[src/rtl/fetch_sequencer_if.sv]
// Instruction-fetch sequencer bus: instruction-memory port, decoder/datapath
// handshake and status. master = sequencer side, slave = memory/decoder side.
interface fetch_sequencer_if #(
    parameter int ADDR_W = 16
);
    logic              imem_req;
    logic [ADDR_W-1:0] imem_addr;
    logic              imem_ack;
    logic [15:0]       imem_rdata;
    logic [15:0]       instr;
    logic [3:0]        OpCode;
    logic              instr_valid;
    logic              exec_done;
    logic              Halt;
    logic [1:0]        Branch;
    logic              taken;
    logic [ADDR_W-1:0] target;
    logic [ADDR_W-1:0] pc;
    logic              halted;
    logic [15:0]       retired;

    modport master (
        output imem_req, imem_addr, instr, OpCode, instr_valid, pc, halted, retired,
        input  imem_ack, imem_rdata, exec_done, Halt, Branch, taken, target
    );

    modport slave (
        input  imem_req, imem_addr, instr, OpCode, instr_valid, pc, halted, retired,
        output imem_ack, imem_rdata, exec_done, Halt, Branch, taken, target
    );
endinterface

[src/rtl/fetch_sequencer.sv]
// Instruction fetch and sequencing unit: holds the PC, fetches one 16-bit
// instruction per request/ack, issues it to the decoder and applies the
// decoder's Halt/Branch result once the datapath reports completion.
//
// state   | meaning
// --------+----------------------------------------------------------
// IDLE    | just out of reset, one cycle before the first fetch
// FETCH   | imem_req high at pc, waiting for imem_ack
// ISSUE   | instr_valid pulse, instruction presented to the decoder
// EXEC    | waiting for exec_done, then choose next pc
// HALTED  | stopped; only reset leaves this state
module fetch_sequencer #(
    parameter int                ADDR_W   = 16,
    parameter logic [ADDR_W-1:0] RESET_PC = '0
) (
    input logic          clk,
    input logic          rst,
    fetch_sequencer_if.master bus
);

    typedef enum logic [2:0] {
        IDLE   = 3'd0,
        FETCH  = 3'd1,
        ISSUE  = 3'd2,
        EXEC   = 3'd3,
        HALTED = 3'd4
    } state_t;

    state_t            state;
    logic [ADDR_W-1:0] pc_q;
    logic [15:0]       instr_q;
    logic [15:0]       retired_q;
    logic              req_q;
    logic              valid_q;
    logic              halted_q;

    logic [ADDR_W-1:0] pc_inc;
    logic [ADDR_W-1:0] target_even;
    logic [15:0]       retired_inc;

    // Next-PC candidates and saturating retire count.
    always_comb begin
        pc_inc      = pc_q + ADDR_W'(2);
        target_even = bus.target & ~{{(ADDR_W-1){1'b0}}, 1'b1};
        retired_inc = (retired_q == 16'hFFFF) ? retired_q : retired_q + 16'd1;
    end

    // Sequencer FSM with registered outputs.
    always_ff @(posedge clk or negedge rst) begin
        if (!rst) begin
            state     <= IDLE;
            pc_q      <= RESET_PC;
            instr_q   <= '0;
            retired_q <= '0;
            req_q     <= 1'b0;
            valid_q   <= 1'b0;
            halted_q  <= 1'b0;
        end else begin
            case (state)
                IDLE: begin
                    state <= FETCH;
                    req_q <= 1'b1;
                end
                FETCH: begin
                    if (bus.imem_ack) begin
                        instr_q <= bus.imem_rdata;
                        req_q   <= 1'b0;
                        valid_q <= 1'b1;
                        state   <= ISSUE;
                    end
                end
                ISSUE: begin
                    valid_q <= 1'b0;
                    state   <= EXEC;
                end
                EXEC: begin
                    if (bus.exec_done) begin
                        retired_q <= retired_inc;
                        if (bus.Halt) begin
                            halted_q <= 1'b1;
                            state    <= HALTED;
                        end else begin
                            case (bus.Branch)
                                2'b00:   pc_q <= bus.taken ? target_even : pc_inc;
                                2'b10:   pc_q <= target_even;
                                default: pc_q <= pc_inc;
                            endcase
                            req_q <= 1'b1;
                            state <= FETCH;
                        end
                    end
                end
                HALTED: begin
                    req_q    <= 1'b0;
                    halted_q <= 1'b1;
                end
                default: begin
                    req_q   <= 1'b0;
                    valid_q <= 1'b0;
                    state   <= IDLE;
                end
            endcase
        end
    end

    assign bus.imem_req    = req_q;
    assign bus.imem_addr   = pc_q;
    assign bus.pc          = pc_q;
    assign bus.instr       = instr_q;
    assign bus.OpCode      = instr_q[15:12];
    assign bus.instr_valid = valid_q;
    assign bus.halted      = halted_q;
    assign bus.retired     = retired_q;

endmodule

[src/flat_wrapper.sv]
// flat-port wrapper written by rule: the top's interface ports become plain ports
module fetch_sequencer_flat 
#(
    parameter int                ADDR_W   = 16,
    parameter logic [ADDR_W-1:0] RESET_PC = '0
)
  (clk, rst, bus_imem_req, bus_imem_addr, bus_instr, bus_OpCode, bus_instr_valid, bus_pc, bus_halted, bus_retired, bus_imem_ack, bus_imem_rdata, bus_exec_done, bus_Halt, bus_Branch, bus_taken, bus_target);
  fetch_sequencer_if #(.ADDR_W(ADDR_W)) bus_i ();
  input logic clk;
  input logic rst;
  output wire logic [$bits(bus_i.imem_req)-1:0] bus_imem_req;
  output wire logic [$bits(bus_i.imem_addr)-1:0] bus_imem_addr;
  output wire logic [$bits(bus_i.instr)-1:0] bus_instr;
  output wire logic [$bits(bus_i.OpCode)-1:0] bus_OpCode;
  output wire logic [$bits(bus_i.instr_valid)-1:0] bus_instr_valid;
  output wire logic [$bits(bus_i.pc)-1:0] bus_pc;
  output wire logic [$bits(bus_i.halted)-1:0] bus_halted;
  output wire logic [$bits(bus_i.retired)-1:0] bus_retired;
  input wire logic [$bits(bus_i.imem_ack)-1:0] bus_imem_ack;
  input wire logic [$bits(bus_i.imem_rdata)-1:0] bus_imem_rdata;
  input wire logic [$bits(bus_i.exec_done)-1:0] bus_exec_done;
  input wire logic [$bits(bus_i.Halt)-1:0] bus_Halt;
  input wire logic [$bits(bus_i.Branch)-1:0] bus_Branch;
  input wire logic [$bits(bus_i.taken)-1:0] bus_taken;
  input wire logic [$bits(bus_i.target)-1:0] bus_target;
  assign bus_imem_req = bus_i.imem_req;
  assign bus_imem_addr = bus_i.imem_addr;
  assign bus_instr = bus_i.instr;
  assign bus_OpCode = bus_i.OpCode;
  assign bus_instr_valid = bus_i.instr_valid;
  assign bus_pc = bus_i.pc;
  assign bus_halted = bus_i.halted;
  assign bus_retired = bus_i.retired;
  assign bus_i.imem_ack = bus_imem_ack;
  assign bus_i.imem_rdata = bus_imem_rdata;
  assign bus_i.exec_done = bus_exec_done;
  assign bus_i.Halt = bus_Halt;
  assign bus_i.Branch = bus_Branch;
  assign bus_i.taken = bus_taken;
  assign bus_i.target = bus_target;
  fetch_sequencer #(.ADDR_W(ADDR_W), .RESET_PC(RESET_PC)) u_core (.clk(clk), .rst(rst), .bus(bus_i));
endmodule
[config.mk]
export PLATFORM = asap7
export DESIGN_NAME = fetch_sequencer_flat
export DESIGN_NICKNAME = d
export VERILOG_FILES = /design/src/rtl/fetch_sequencer_if.sv /design/src/rtl/fetch_sequencer.sv /design/src/flat_wrapper.sv
export SDC_FILE = /design/constraint.sdc
export NUM_CORES = 1
export LEC_CHECK = 0
export BUFFER_PORTS_ARGS = -buffer_cell BUFx2_ASAP7_75t_R
export CORE_ASPECT_RATIO = 0.6
export CORE_MARGIN = 1
export CORE_UTILIZATION = 52
export CORNER = BC
export DETAILED_ROUTE_END_ITERATION = 12
export PLACE_DENSITY = 0.82
export SYNTH_ARGS = -nofsm -noshare
export SYNTH_HDL_FRONTEND = slang
export SYNTH_SLANG_ARGS = --single-unit
[constraint.sdc]
# times in ps, capacitances in fF
create_clock -name clk -period 230 [get_ports clk]
set_input_delay 11.5 -clock clk [delete_from_list [all_inputs] [get_ports clk]]
set_output_delay 11.5 -clock clk [all_outputs]
set_load 1 [all_outputs]
**After elaboration in Yosys (flattened, before gate mapping)**

Cells that the tools add are included.
Widths: inputs -> output; s select.

- Flip-flop bits (word level): 54
- Input bits: 40
- Output and inout port bits: 71
- Logic and storage cells: 50

- Add/sub/neg operators: 2
- Eq/ne operators: 10
- Multiplexer cells: 15
- Bitwise logic cells: 5
- Reduce and logical (&&, ||, !) cells: 11

Operators with widths:

| operator | count |
|---|---|
| $pmux 16 s2 | 1 |
| $add 16x1->16 const B | 1 |
| $add 16x2->16 const B | 1 |
| $eq 16x16->1 const B | 1 |
| $mux 16 | 1 |
| $pmux 3 s5 | 1 |
| $reduce_and 3->1 | 4 |
| $mux 3 | 3 |
| $ne 2x2->1 const B | 4 |
| $eq 3x2->1 const B | 2 |
| $mux 1 | 6 |
| $not 1->1 | 5 |
| $pmux 1 s2 | 2 |
| $pmux 1 s4 | 1 |
| $reduce_and 2->1 | 2 |
| $reduce_and 4->1 | 1 |
| $eq 3x1->1 const B | 1 |
| $eq 3x3->1 const B | 1 |
| $logic_not 3->1 | 1 |
| $reduce_or 3->1 | 1 |
| $eq 2x2->1 const B | 1 |
| $logic_not 2->1 | 1 |
| $reduce_bool 2->1 | 1 |

**Longest topological paths before layout**

Gate-level depths: netlist of run 1.

- Depth after elaboration: 4
- Gate-level depth with buffers: 7
- Mapped depth without buffers: 5

**Worst setup path before layout of run 1**

OpenSTA, ideal clock, no wires.

- Kind: reg2reg
- From: register u_core.retired_q[1] (netlist: u_core.bus.retired[1])
- To: register u_core.retired_q[7] (netlist: u_core.bus.retired[7])
- Arrival: 191.1 ps
- Data required time: 214.7 ps
- Path slack: 23.7 ps
- Cell stages (with the launch flop): 7
- Buffers on the path: 1
- Clock period less this slack: 206.3 ps
- Path through: DFFASRHQNx1 -> OR5x2 -> OR4x1 -> NAND2x2 -> BUFx6f -> OR4x2 -> XNOR2x1

- Word-level cells in the longest chain between the ends: 3
- Elaborated cells between the ends (all ways): 4
- Classes of those cells: 1 x add/sub; 1 x eq/ne; 1 x bitwise; 1 x reduce/logical

RTL lines:

| what | line | RTL |
|---|---|---|
| from (decl) | fetch_sequencer.sv:32 | `logic [15:0] retired_q;` |
| from (signal assigned) | fetch_sequencer.sv:78 | `retired_q <= retired_inc;` |
| parallel branches: the longest is 3 deep, another holds $add 16x1->16 | - |  |

Several ways; the timed one is not identified.
A chain may end at the register's enable or synchronous reset.

**Final worst setup path of run 1**

- From: register u_core.retired_q[3] (netlist: u_core.bus.retired[3])
- To: register u_core.retired_q[10] (netlist: u_core.bus.retired[10])

Same word-level chain as after synthesis.

==> metrics.yaml, run 1 <==
setup_path:
  end_kind: "flip-flop"
  critical_path.max_stage_delay_ps: 54
  start_kind: "flip-flop"
  regToRegEndpoint: "u_core.bus.retired[10]"
  slowest_stage: "DFFASRHQNx1"
  cp_max_fo: 14
  startpoint: "u_core.bus.retired[3]"
  r2r_cells: 5
  worstSetupPathType: "flip-flop to flip-flop"
  critPathArrivalTime_ps: 246
  r2r_slack_ps: 15
  required_ps: 261
  reg2reg_from: "u_core.bus.retired[3]"
  crit_path_cell_trace: "OR5x2 > OR4x1 > NAND2x2 > OR3x1 > XNOR2x2"
detailed_routing:
  routed_wl_um: 968
  post_drt_wl_per_cell_um: 1.722
  ant_nets: 0
  drt_iter0_drc: 94
  drtPass1Iterations: 4
  drc: 0
  vias: 3625
  vias_per_cell: 6.450
synthesis:
  ys_seq_area_share_pct: 46.62
  netlist_instances: 322
  syn_area_um2: 43.10
  synth_warnings: 1
  synth_cell_types: 32
  synth-seq-cells: 53
  synth_area_per_cell_um2: 0.1338
die:
  start_util_pct: 54.49
  die-area_um2: 124.5
  rows: 25
  design.core.area_um2: 79.10
  dieHeight_um: 9.052
  io_pins: 111
  die_width_um: 13.75
sta:
  slew_viol_final: 0
  timing.final.crit_period_ps: 214.5
  hold_viol: 0
  skew_ps: 3.596
  fin_setup_tns_ps: 0
  finalSetupViolCount: 0
  worst_slack_ps: 15.46
  fmax_mhz: 4661
  max-slew-margin-rel_pct: 41.62
  rsz0062_at_grt: "no"
  post-route-period-util_pct: 93.28
  max_slew.worst_pin.slew_ps: 186.8
placement:
  hpwl_um: 689.9
  portBuffers: 107
  dpl_worst_slack_ps: 20.51
  dpl_cell_area_um2: 52.74
  gp_congestion: 0.5635
worst_hold_path:
  hold_class: "input pin to flip-flop"
  hold_path.startpoint: "bus_imem_rdata[10]"
  worstHoldPathCells: 4
  worstHoldEndpoint: "u_core.bus.instr[10]"
global_route:
  grt_pass1_vias: 3473
  grt.overflow.total: 0
  grt_max_degree: 54
  grt_pass1_wl_mm: 1.557
  grt_use_total_pct: 9.679
finish:
  diodes: 0
  fillers: 424
  design_area_um2: 57.21
  drive_above_1_share_pct: 40.04
  areaGrowthSynthToFinish_pct: 32.75
  seq_area_um2: 20.09
  multi_input_area_um2: 17.60
  fin_nets: 552
pwr:
  report.power.total_uw: 1630
  ir_worst_vdd_uv: 6479
  p_leak_uw: 0.02745
  power_density_mw_per_mm2: 28490
cts:
  cts-buffers-inserted: 5
  postCtsSetupRepairBufs: 0
  cts_htree_levels: 2
  cts.path.max_buffers: 2
  cts.clk_slew.worst_paths_ps: 22
  cts_sinks: 53
  insertion_delay_ps: 44
  cts_tree: "built"
  cts-resized-gates: 0
  root_buffer: "BUFx4"
job:
  max_cap_viol_count: 0
status:
  status: "completed"
synthesized netlist by cell type:
master	instances	area share [%]
INVx1	60	6.1
DFFASRHQNx1	53	47
AO21x1	41	8.3
BUFx2	35	5.9
NOR2x1	24	4.9
OR3x1	17	3.5
AO22x1	10	3.0
OA21x2	8	1.9
OAI21x1	8	2.2
OR4x1	8	1.9
AND3x1	7	1.4
XNOR2x2	7	2.6
OR2x2	5	1.0
OR5x1	5	1.4
AND2x2	4	0.81
AND4x1	4	0.95
XNOR2x1	4	1.6
AO32x1	2	0.54
AOI21x1	2	0.54
AOI22x1	2	0.68
NAND2x1	2	0.41
NOR3x1	2	0.74
OA211x2	2	0.54
OR4x2	2	0.54
AND4x2	1	0.27
AND5x1	1	0.27
BUFx6f	1	0.34
NAND2x2	1	0.34
OR3x2	1	0.24
OR5x2	1	0.30
TIEHIx1	1	0.10
TIELOx1	1	0.10
timing repair:
item / CTS / global route
endpoints found under the setup margin: 0 / 0
hold endpoints to repair: 32 / 2
hold buffers: 50 / 1
worst max path at each step:
stage / to / slack [ps] / cells after the start
6_report: u_core.bus.retired[10] / 15 / 5
5_1_grt: u_core.bus.retired[10] / 12 / 5
4_1_cts: u_core.bus.retired[10] / 17 / 5
3_5_place_dp: u_core.bus.retired[10] / 21 / 5
3_3_place_gp: u_core.bus.retired[10] / 22 / 5
2_1_floorplan: u_core.bus.retired[7] / 24 / 6
metrics by stage:
| step | hold WS (ps) | util (%) | cells |
|---|---|---|---|
| 2_1_floorplan | -5.404 | - | 375 |
| 3_3_place_gp | 26.18 | 66.67 | 504 |
| 3_5_place_dp | 26.36 | 66.67 | 504 |
| 4_1_cts | 1.401 | 72.24 | 561 |
| 5_1_grt | 0.5918 | 72.33 | 562 |
| 6_report | 1.136 | 72.33 | 562 |
cell usage in the layout (no fill, tap or decap), types with 7 or more instances in the layout:
cell type,Yosys,layout
AND3x1,7,7
INVx1,60,60
OR4x1,8,8
BUFx3,0,7
AO21x1,41,41
NOR2x1,24,24
OA21x2,8,8
OR3x1,17,17
BUFx2,35,159
OAI21x1,8,8
AO22x1,10,10
XNOR2x2,7,7
DFFASRHQNx1,53,53
TIEHIx1,1,53
layer usage:
metal | routed length, µm | up-vias | track usage (%)
M7 | 0 | - | 0
M4 | 120 | 75 | 4.172
M6 | 0 | 0 | 0
M5 | 64 | 0 | 3.830
M2 | 347 | 1892 | 21.14
M3 | 435 | 302 | 18.46
M1 | - | 1356 | -
kinds of logic (layout without fill, tap and decap cells):
logic type / Yosys count / after routing / synth area share, %
AOI/OAI and AO/OA: 75 / 75 / 17.73
xor gates and xnor gates: 11 / 11 / 4.229
buffers and inverters: 96 / 233 / 12.35
DFF: 53 / 53 / 46.62
other: 2 / 55 / 0.2030
and+or+nand+nor: 85 / 85 / 18.88
cell type report:
class / instances / share of cell area (%)
Multi-Input combinational cell: 171 / 30.76
Tap cell: 50 / 2.548
Clock buffer: 7 / 1.325
Timing Repair Buffer: 166 / 21.46
Tie cell: 55 / 4.205
Inverter: 60 / 4.587
Sequential cell: 53 / 35.12
worst max-delay path, delay by kind of cell (launching register included):
family | cells | cell delay (ps)
and+or+nand+nor | 4 | 124
DFF | 1 | 54
xor gates and xnor gates | 1 | 22
flip-flops by register name, summed over array words and instances, names as in the netlist:
name and cells:
u_core.bus.halted 1, u_core.bus.instr_valid 1, u_core.bus.retired 16, u_core.state 3, u_core.bus.imem_req 1, u_core.bus.instr 16, u_core.bus.imem_addr 15
power by group:
part | internal, µW | leakage [µW] | switching [µW]
registers | 518 | 0.00609 | 138
logic | 421 | 0.0208 | 371
clock network | 77.7 | 0.000576 | 105
No activity file was read; power rests on OpenSTA's default activity.
==> run 2, diff against run 1 <==
--- a/config.mk
+++ b/config.mk
@@ -11,7 +11,8 @@
 export CORE_UTILIZATION = 52
 export CORNER = BC
 export DETAILED_ROUTE_END_ITERATION = 12
-export PLACE_DENSITY = 0.82
+export PLACE_DENSITY_LB_ADDON = 0.08
+export SETUP_SLACK_MARGIN = 10.0
 export SYNTH_ARGS = -nofsm -noshare
 export SYNTH_HDL_FRONTEND = slang
 export SYNTH_SLANG_ARGS = --single-unit
==> run 2 against run 1 <==
  * The flow now finishes with violations (hold timing)
  * Fmax up 0.82%
  * Setup slack better by 1.7 ps
  * Largest power group unchanged
  * Design area up 0.82%
  * Critical endpoint unchanged
  * Critical path type unchanged
  * Hold slack worse by 1.5 ps
  * Global-route usage down 0.059 points
  * Register-to-register slack better by 2 ps
  * Largest cell class unchanged
  * Power up 2.6%
  * Routed wire length down 2.0%
  * Sequential share of layout area down 0.28 points
  * Via count down 1.2%
  * Clock skew up 0.68 ps
==> metrics.yaml, run 2 (same netlist as run 1, synthesis figures left out) <==
job:
  max_cap_viol_count: 0  # unchanged
setup_path:
  crit_family: "simple AND/OR/NAND/NOR gates"  # unchanged
  required_ps: 262  # was 261 ps
  critPathArrivalTime_ps: 245  # was 246 ps
  start_kind: "flip-flop"  # unchanged
  r2r_cells: 5  # unchanged
  end_kind: "flip-flop"  # unchanged
  crit_path_cell_trace: "OR5x2 > OR4x1 > NAND2x2 > OR3x1 > XNOR2x2"  # unchanged
  critical_path.max_stage_delay_ps: 48  # was 54 ps
  slowest_stage: "DFFASRHQNx1"  # unchanged
  cp_max_fo: 12  # was 14
  cp_num_buf_inv: 0  # unchanged
  path_depth: 5  # unchanged
  worstSetupPathType: "flip-flop to flip-flop"  # unchanged
detailed_routing:
  vias_per_cell: 6.325  # was 6.450
  post_drt_wl_per_cell_um: 1.677  # was 1.722 µm
  drc: 0  # unchanged
  drtPass1Iterations: 4  # unchanged
  vias: 3580  # was 3625
  ant_nets: 0  # unchanged
  routed_wl_um: 949  # was 968 µm
  drt_iter0_drc: 44  # was 94
placement:
  portBuffers: 107  # unchanged
  hpwl_um: 682.3  # was 689.9 µm
  gp_congestion: 0.5393  # was 0.5635
  dpl_worst_slack_ps: 18.89  # was 20.51 ps
sta:
  post-route-period-util_pct: 92.52  # was 93.28%
  timing.final.crit_period_ps: 212.8  # was 214.5 ps
  rsz0062_at_grt: "no"  # unchanged
  skew_ps: 4.278  # was 3.596 ps
  worst_slack_ps: 17.20  # was 15.46 ps
  slew_viol_final: 0  # unchanged
  finalSetupViolCount: 0  # unchanged
  hold_viol: 2  # was 0
  whs_ps: -0.3175  # was 1.136 ps
  max_slew.worst_pin.slew_ps: 196.9  # was 186.8 ps
  fmax_mhz: 4699  # was 4661 MHz
  fin_setup_tns_ps: 0  # unchanged
  max-slew-margin-rel_pct: 38.48  # was 41.62%
cts:
  cts.path.max_buffers: 2  # unchanged
  insertion_delay_ps: 46  # was 44 ps
  cts_tree: "built"  # unchanged
  cts-resized-gates: 0  # unchanged
  cts_sinks: 53  # unchanged
  cts_htree_levels: 2  # unchanged
  cts-buffers-inserted: 5  # unchanged
  cts.clk_slew.worst_paths_ps: 25  # was 22 ps
  root_buffer: "BUFx4"  # unchanged
finish:
  diodes: 0  # unchanged
  utilization_pct: 72.92  # was 72.33%
  fillers: 419  # was 424
  areaGrowthSynthToFinish_pct: 33.83  # was 32.75%
  final_common_cell: "BUFx2"  # unchanged
  final_cell_mix: "BUFx2 (158), INVx1 (60), DFFASRHQNx1 (53), TIEHIx1 (53), AO21x1 (41)"  # was BUFx2 (159), INVx1 (60), DFFASRHQNx1 (53), TIEHIx1 (53), AO21x1 (41)
  drive_above_1_share_pct: 40.50  # was 40.04%
  fin_nets: 555  # was 552
worst_hold_path:
  worstHoldPathCells: 4  # unchanged
  hold_class: "input pin to flip-flop"  # unchanged
global_route:
  grt_pass1_wl_mm: 1.556  # was 1.557 mm
  grt.overflow.total: 0  # unchanged
  grt_use_total_pct: 9.620  # was 9.679%
  grt_pass1_vias: 3481  # was 3473
  grt_max_degree: 54  # unchanged
status:
  status: "finished, violations left"  # was completed
  violations: "hold timing"
die:
  io_pins: 111  # unchanged
  start_util_pct: 54.49  # unchanged
  dieHeight_um: 9.052  # unchanged
  rows: 25  # unchanged
  design.core.area_um2: 79.10  # unchanged
  die_width_um: 13.75  # unchanged
  die-area_um2: 124.5  # unchanged
pwr:
  ir_worst_vdd_uv: 7275  # was 6479 µV
  power_density_mw_per_mm2: 29000  # was 28490 mW/mm²
  p_leak_uw: 0.02787  # was 0.02745 µW
-- run 2: changes by cell type in the layout (fill, tap and decap cells not counted) --
cell and delta:
BUFx3 +4, BUFx12 +1, BUFx2 -1, BUFx6f -1
INVx5 +1
-- run 2: where the power goes --
part           total [µW]  internal [µW]  leakage (µW)  switching [µW]
Clock                 222            105      0.000843             117
Combinational         799            428        0.0209             371
Sequential            652            518       0.00609             134
Total                1670           1050        0.0279             621
-- run 2: worst register-to-register path, delay by kind of cell, from the launching register on --
kind,cells,stage delay (ps)
and+or+nand+nor,4,131
DFF,1,48
xor gates and xnor gates,1,22
-- run 2: final cells by class --
class | count | area (µm²) | area share [%]
clock buffers | 7 | 0.9185 | 1.593
clock inverters | 1 | 0.1021 | 0.1769
inverters | 60 | 2.624 | 4.550
multi-input cells | 171 | 17.60 | 30.51
flip-flops and latches | 53 | 20.09 | 34.83
well taps | 50 | 1.458 | 2.528
tie cells | 55 | 2.406 | 4.171
repair buffers | 169 | 12.48 | 21.64
-- run 2: per-layer routing --
layer	part of all wire, %	vias to the layer above	global-route usage, %	routed length (µm)
M1	-	1362	-	-
M2	37	1869	21.71	352
M3	45	290	18.38	423
M4	13	59	4.360	127
M5	4.8	0	2.660	46
M6	0	0	0	0
M7	0	-	0	0
-- run 2: worst paths after layout --
kind	slack, ps	start	to
min in group asynchronous	1	rst	u_core.bus.halted
hold reg to reg	41	u_core.bus.retired[14]	u_core.bus.retired[15]
max in group asynchronous	178	rst	u_core.bus.imem_addr[5]
setup / recovery	17	u_core.bus.retired[2]	u_core.bus.retired[10]
setup reg to reg	17	u_core.bus.retired[2]	u_core.bus.retired[10]
hold / removal	-0.3	bus_imem_rdata[1]	u_core.bus.instr[1]
-- run 2: metrics by stage --
| step | cell area, µm² | total power (µW) | cells |
|---|---|---|---|
| 2_1_floorplan | 45.42 | 1197 | 375 |
| 3_3_place_gp | 52.68 | 1421 | 504 |
| 3_5_place_dp | 52.68 | 1429 | 504 |
| 4_1_cts | 57.34 | 1667 | 562 |
| 5_1_grt | 57.68 | 1738 | 566 |
| 6_report | 57.68 | 1673 | 566 |
-- run 2: what timing repair did --
action | in CTS | in global routing
setup buffers | 0 | 3
hold buffers | 50 | 1
hold endpoints to repair | 32 | 2
endpoints found under the setup margin | 0 | 2
==> run 3, diff against run 2 <==
--- a/config.mk
+++ b/config.mk
@@ -6,9 +6,11 @@
 export NUM_CORES = 1
 export LEC_CHECK = 0
 export BUFFER_PORTS_ARGS = -buffer_cell BUFx2_ASAP7_75t_R
+export CELL_PAD_IN_SITES_DETAIL_PLACEMENT = 2
+export CELL_PAD_IN_SITES_GLOBAL_PLACEMENT = 2
 export CORE_ASPECT_RATIO = 0.6
 export CORE_MARGIN = 1
-export CORE_UTILIZATION = 52
+export CORE_UTILIZATION = 32
 export CORNER = BC
 export DETAILED_ROUTE_END_ITERATION = 12
 export PLACE_DENSITY_LB_ADDON = 0.08
==> run 3 against run 2 <==
  * The flow now finishes without violations
  * Final cell count up 5.3%
  * Fmax is 0.42% lower
  * Sequential share of layout area fell by 0.93 points
  * Via count grew 3.2%
  * Die area rose by 50%
  * First-iteration DRC count grew 41%
  * Routed wire length rose by 29%
  * Hold slack improved by 0.83 ps
  * Sequential power hardly changed
  * Design area rose by 2.7%
  * Critical endpoint unchanged
  * Largest cell class unchanged
  * Largest power group unchanged
  * Highest routed layer unchanged
==> metrics.yaml, run 3 (same netlist as run 1, synthesis figures left out) <==
cts:
  cts.path.max_buffers: 2  # unchanged
  cts-buffers-inserted: 5  # unchanged
  cts_htree_levels: 2  # unchanged
  root_buffer: "BUFx4"  # unchanged
  cts_tree: "built"  # unchanged
  insertion_delay_ps: 45  # was 46 ps
  cts.clk_slew.worst_paths_ps: 23  # was 25 ps
  cts-resized-gates: 0  # unchanged
  cts_sinks: 53  # unchanged
sta:
  post-route-period-util_pct: 92.91  # was 92.52%
  hold_viol: 0  # was 2
  max-slew-margin-rel_pct: 72.62  # was 38.48%
  fin_setup_tns_ps: 0  # unchanged
  skew_ps: 3.329  # was 4.278 ps
  whs_ps: 0.5160  # was -0.3175 ps
  slew_viol_final: 0  # unchanged
  finalSetupViolCount: 0  # unchanged
  max_slew.worst_pin.slew_ps: 87.61  # was 196.9 ps
  rsz0062_at_grt: "no"  # unchanged
  timing.final.crit_period_ps: 213.7  # was 212.8 ps
  fmax_mhz: 4679  # was 4699 MHz
worst_hold_path:
  hold_class: "input pin to async pin"  # was input pin to flip-flop
detailed_routing:
  vias_per_cell: 6.200  # was 6.325
  drtPass1Iterations: 3  # was 4
  post_drt_wl_per_cell_um: 2.057  # was 1.677 µm
  routed_wl_mm: 1.226  # was 949 µm
  drc: 0  # unchanged
  drt_iter0_drc: 62  # was 44
  vias: 3695  # was 3580
  ant_nets: 0  # unchanged
die:
  start_util_pct: 33.47  # was 54.49%
  design.core.area_um2: 128.8  # was 79.10 µm²
  dieHeight_um: 10.99  # was 9.052 µm
  die_width_um: 16.98  # was 13.75 µm
  rows: 32  # was 25
  io_pins: 111  # unchanged
  die-area_um2: 186.6  # was 124.5 µm²
status:
  status: "completed"  # was finished, violations left
global_route:
  grt_max_degree: 34  # was 54
  grt_use_total_pct: 8.092  # was 9.620%
  grt_pass1_wl_mm: 1.936  # was 1.556 mm
  grt_pass1_vias: 3759  # was 3481
  grt.overflow.total: 0  # unchanged
setup_path:
  worstSetupPathType: "flip-flop to flip-flop"  # unchanged
  critPathArrivalTime_ps: 246  # was 245 ps
  required_ps: 262  # about the same
  reg2reg_from: "u_core.bus.retired[4]"  # was u_core.bus.retired[2]
  start_kind: "flip-flop"  # unchanged
  end_kind: "flip-flop"  # unchanged
  startpoint: "u_core.bus.retired[4]"  # was u_core.bus.retired[2]
  cp_max_fo: 14  # was 12
  r2r_slack_ps: 16  # was 17 ps
finish:
  diodes: 0  # unchanged
  final_common_cell: "BUFx2"  # unchanged
  drive_above_1_share_pct: 42.29  # was 40.50%
  final_cell_mix: "BUFx2 (169), INVx1 (60), DFFASRHQNx1 (53), TIEHIx1 (53), AO21x1 (41)"  # was BUFx2 (158), INVx1 (60), DFFASRHQNx1 (53), TIEHIx1 (53), AO21x1 (41)
  fin_nets: 571  # was 555
  areaGrowthSynthToFinish_pct: 37.48  # was 33.83%
pwr:
  power_density_mw_per_mm2: 28990  # was 29000 mW/mm²
  p_leak_uw: 0.02873  # was 0.02787 µW
  ir_worst_vdd_uv: 5340  # was 7275 µV
placement:
  hpwl_um: 839.9  # was 682.3 µm
  gp_congestion: 0.5508  # was 0.5393
  portBuffers: 107  # unchanged
job:
  max_cap_viol_count: 0  # unchanged
run 3: cell count changes in the layout (fill, tap and decap cells not counted):
cell    before  now
BUFx3       11   15
BUFx8        1    0
BUFx6f       0    1
INVx3        0    2
BUFx2      158  169
INVx5        1    0
run 3: final timing paths:
check | end | depth (start not counted)
worst max-delay path | u_core.bus.retired[10] | 5
worst min-delay path | u_core.state[2] | 4
worst max register to register | u_core.bus.retired[10] | 5
worst min register to register | u_core.bus.retired[15] | 1
max in group asynchronous | u_core.bus.imem_addr[11] | 4
min in group clk | u_core.bus.instr[13] | 4
run 3: final cells by class:
class | count | area (µm²)
repair buffers | 185 | 13.78
flip-flops and latches | 53 | 20.09
multi-input cells | 171 | 17.60
clock buffers | 6 | 0.7436
clock inverters | 2 | 0.1458
fillers | 902 | 69.52
well taps | 64 | 1.866
tie cells | 55 | 2.406
inverters | 60 | 2.624
run 3: per-layer routing:
metal / global-route usage (%) / routed length, µm / vias to the layer above
M1: - / - / 1396
M2: 18.52 / 489 / 2022
M3: 15.48 / 563 / 218
M4: 3.752 / 128 / 59
M5: 1.900 / 44 / 0
M6: 0 / 0 / 0
M7: 0 / 0 / -
run 3: where the power goes:
part	total, µW	switching, µW	leakage (µW)	internal, µW
clock network	204	117	0.000707	86.8
registers	649	132	0.00609	517
logic	865	402	0.0219	462
run 3: timing repair:
item	in CTS	in global routing
hold endpoints to repair	57	2
setup buffers	0	4
hold buffers	60	2
endpoints found under the setup margin	0	1
run 3: per-stage QoR:
stage	total power [µW]	cell area [µm²]	std cells	setup WS [ps]	util, %
floorplan	1197	45.42	375	23.67	-
finish	1718	59.25	596	16.30	46.01
CTS	1709	58.76	590	16.80	45.63
global route	1794	59.25	596	11.87	46.01
global placement	1442	53.49	522	22.15	41.54
detailed placement	1456	53.49	522	20.56	41.54
run 3: worst max-delay path, stage by stage, from the launching register on:
cell         delay [ps]
DFFASRHQNx1          53
OR5x2                43
OR4x1                31
NAND2x2              25
OR3x1                21
XNOR2x2              22
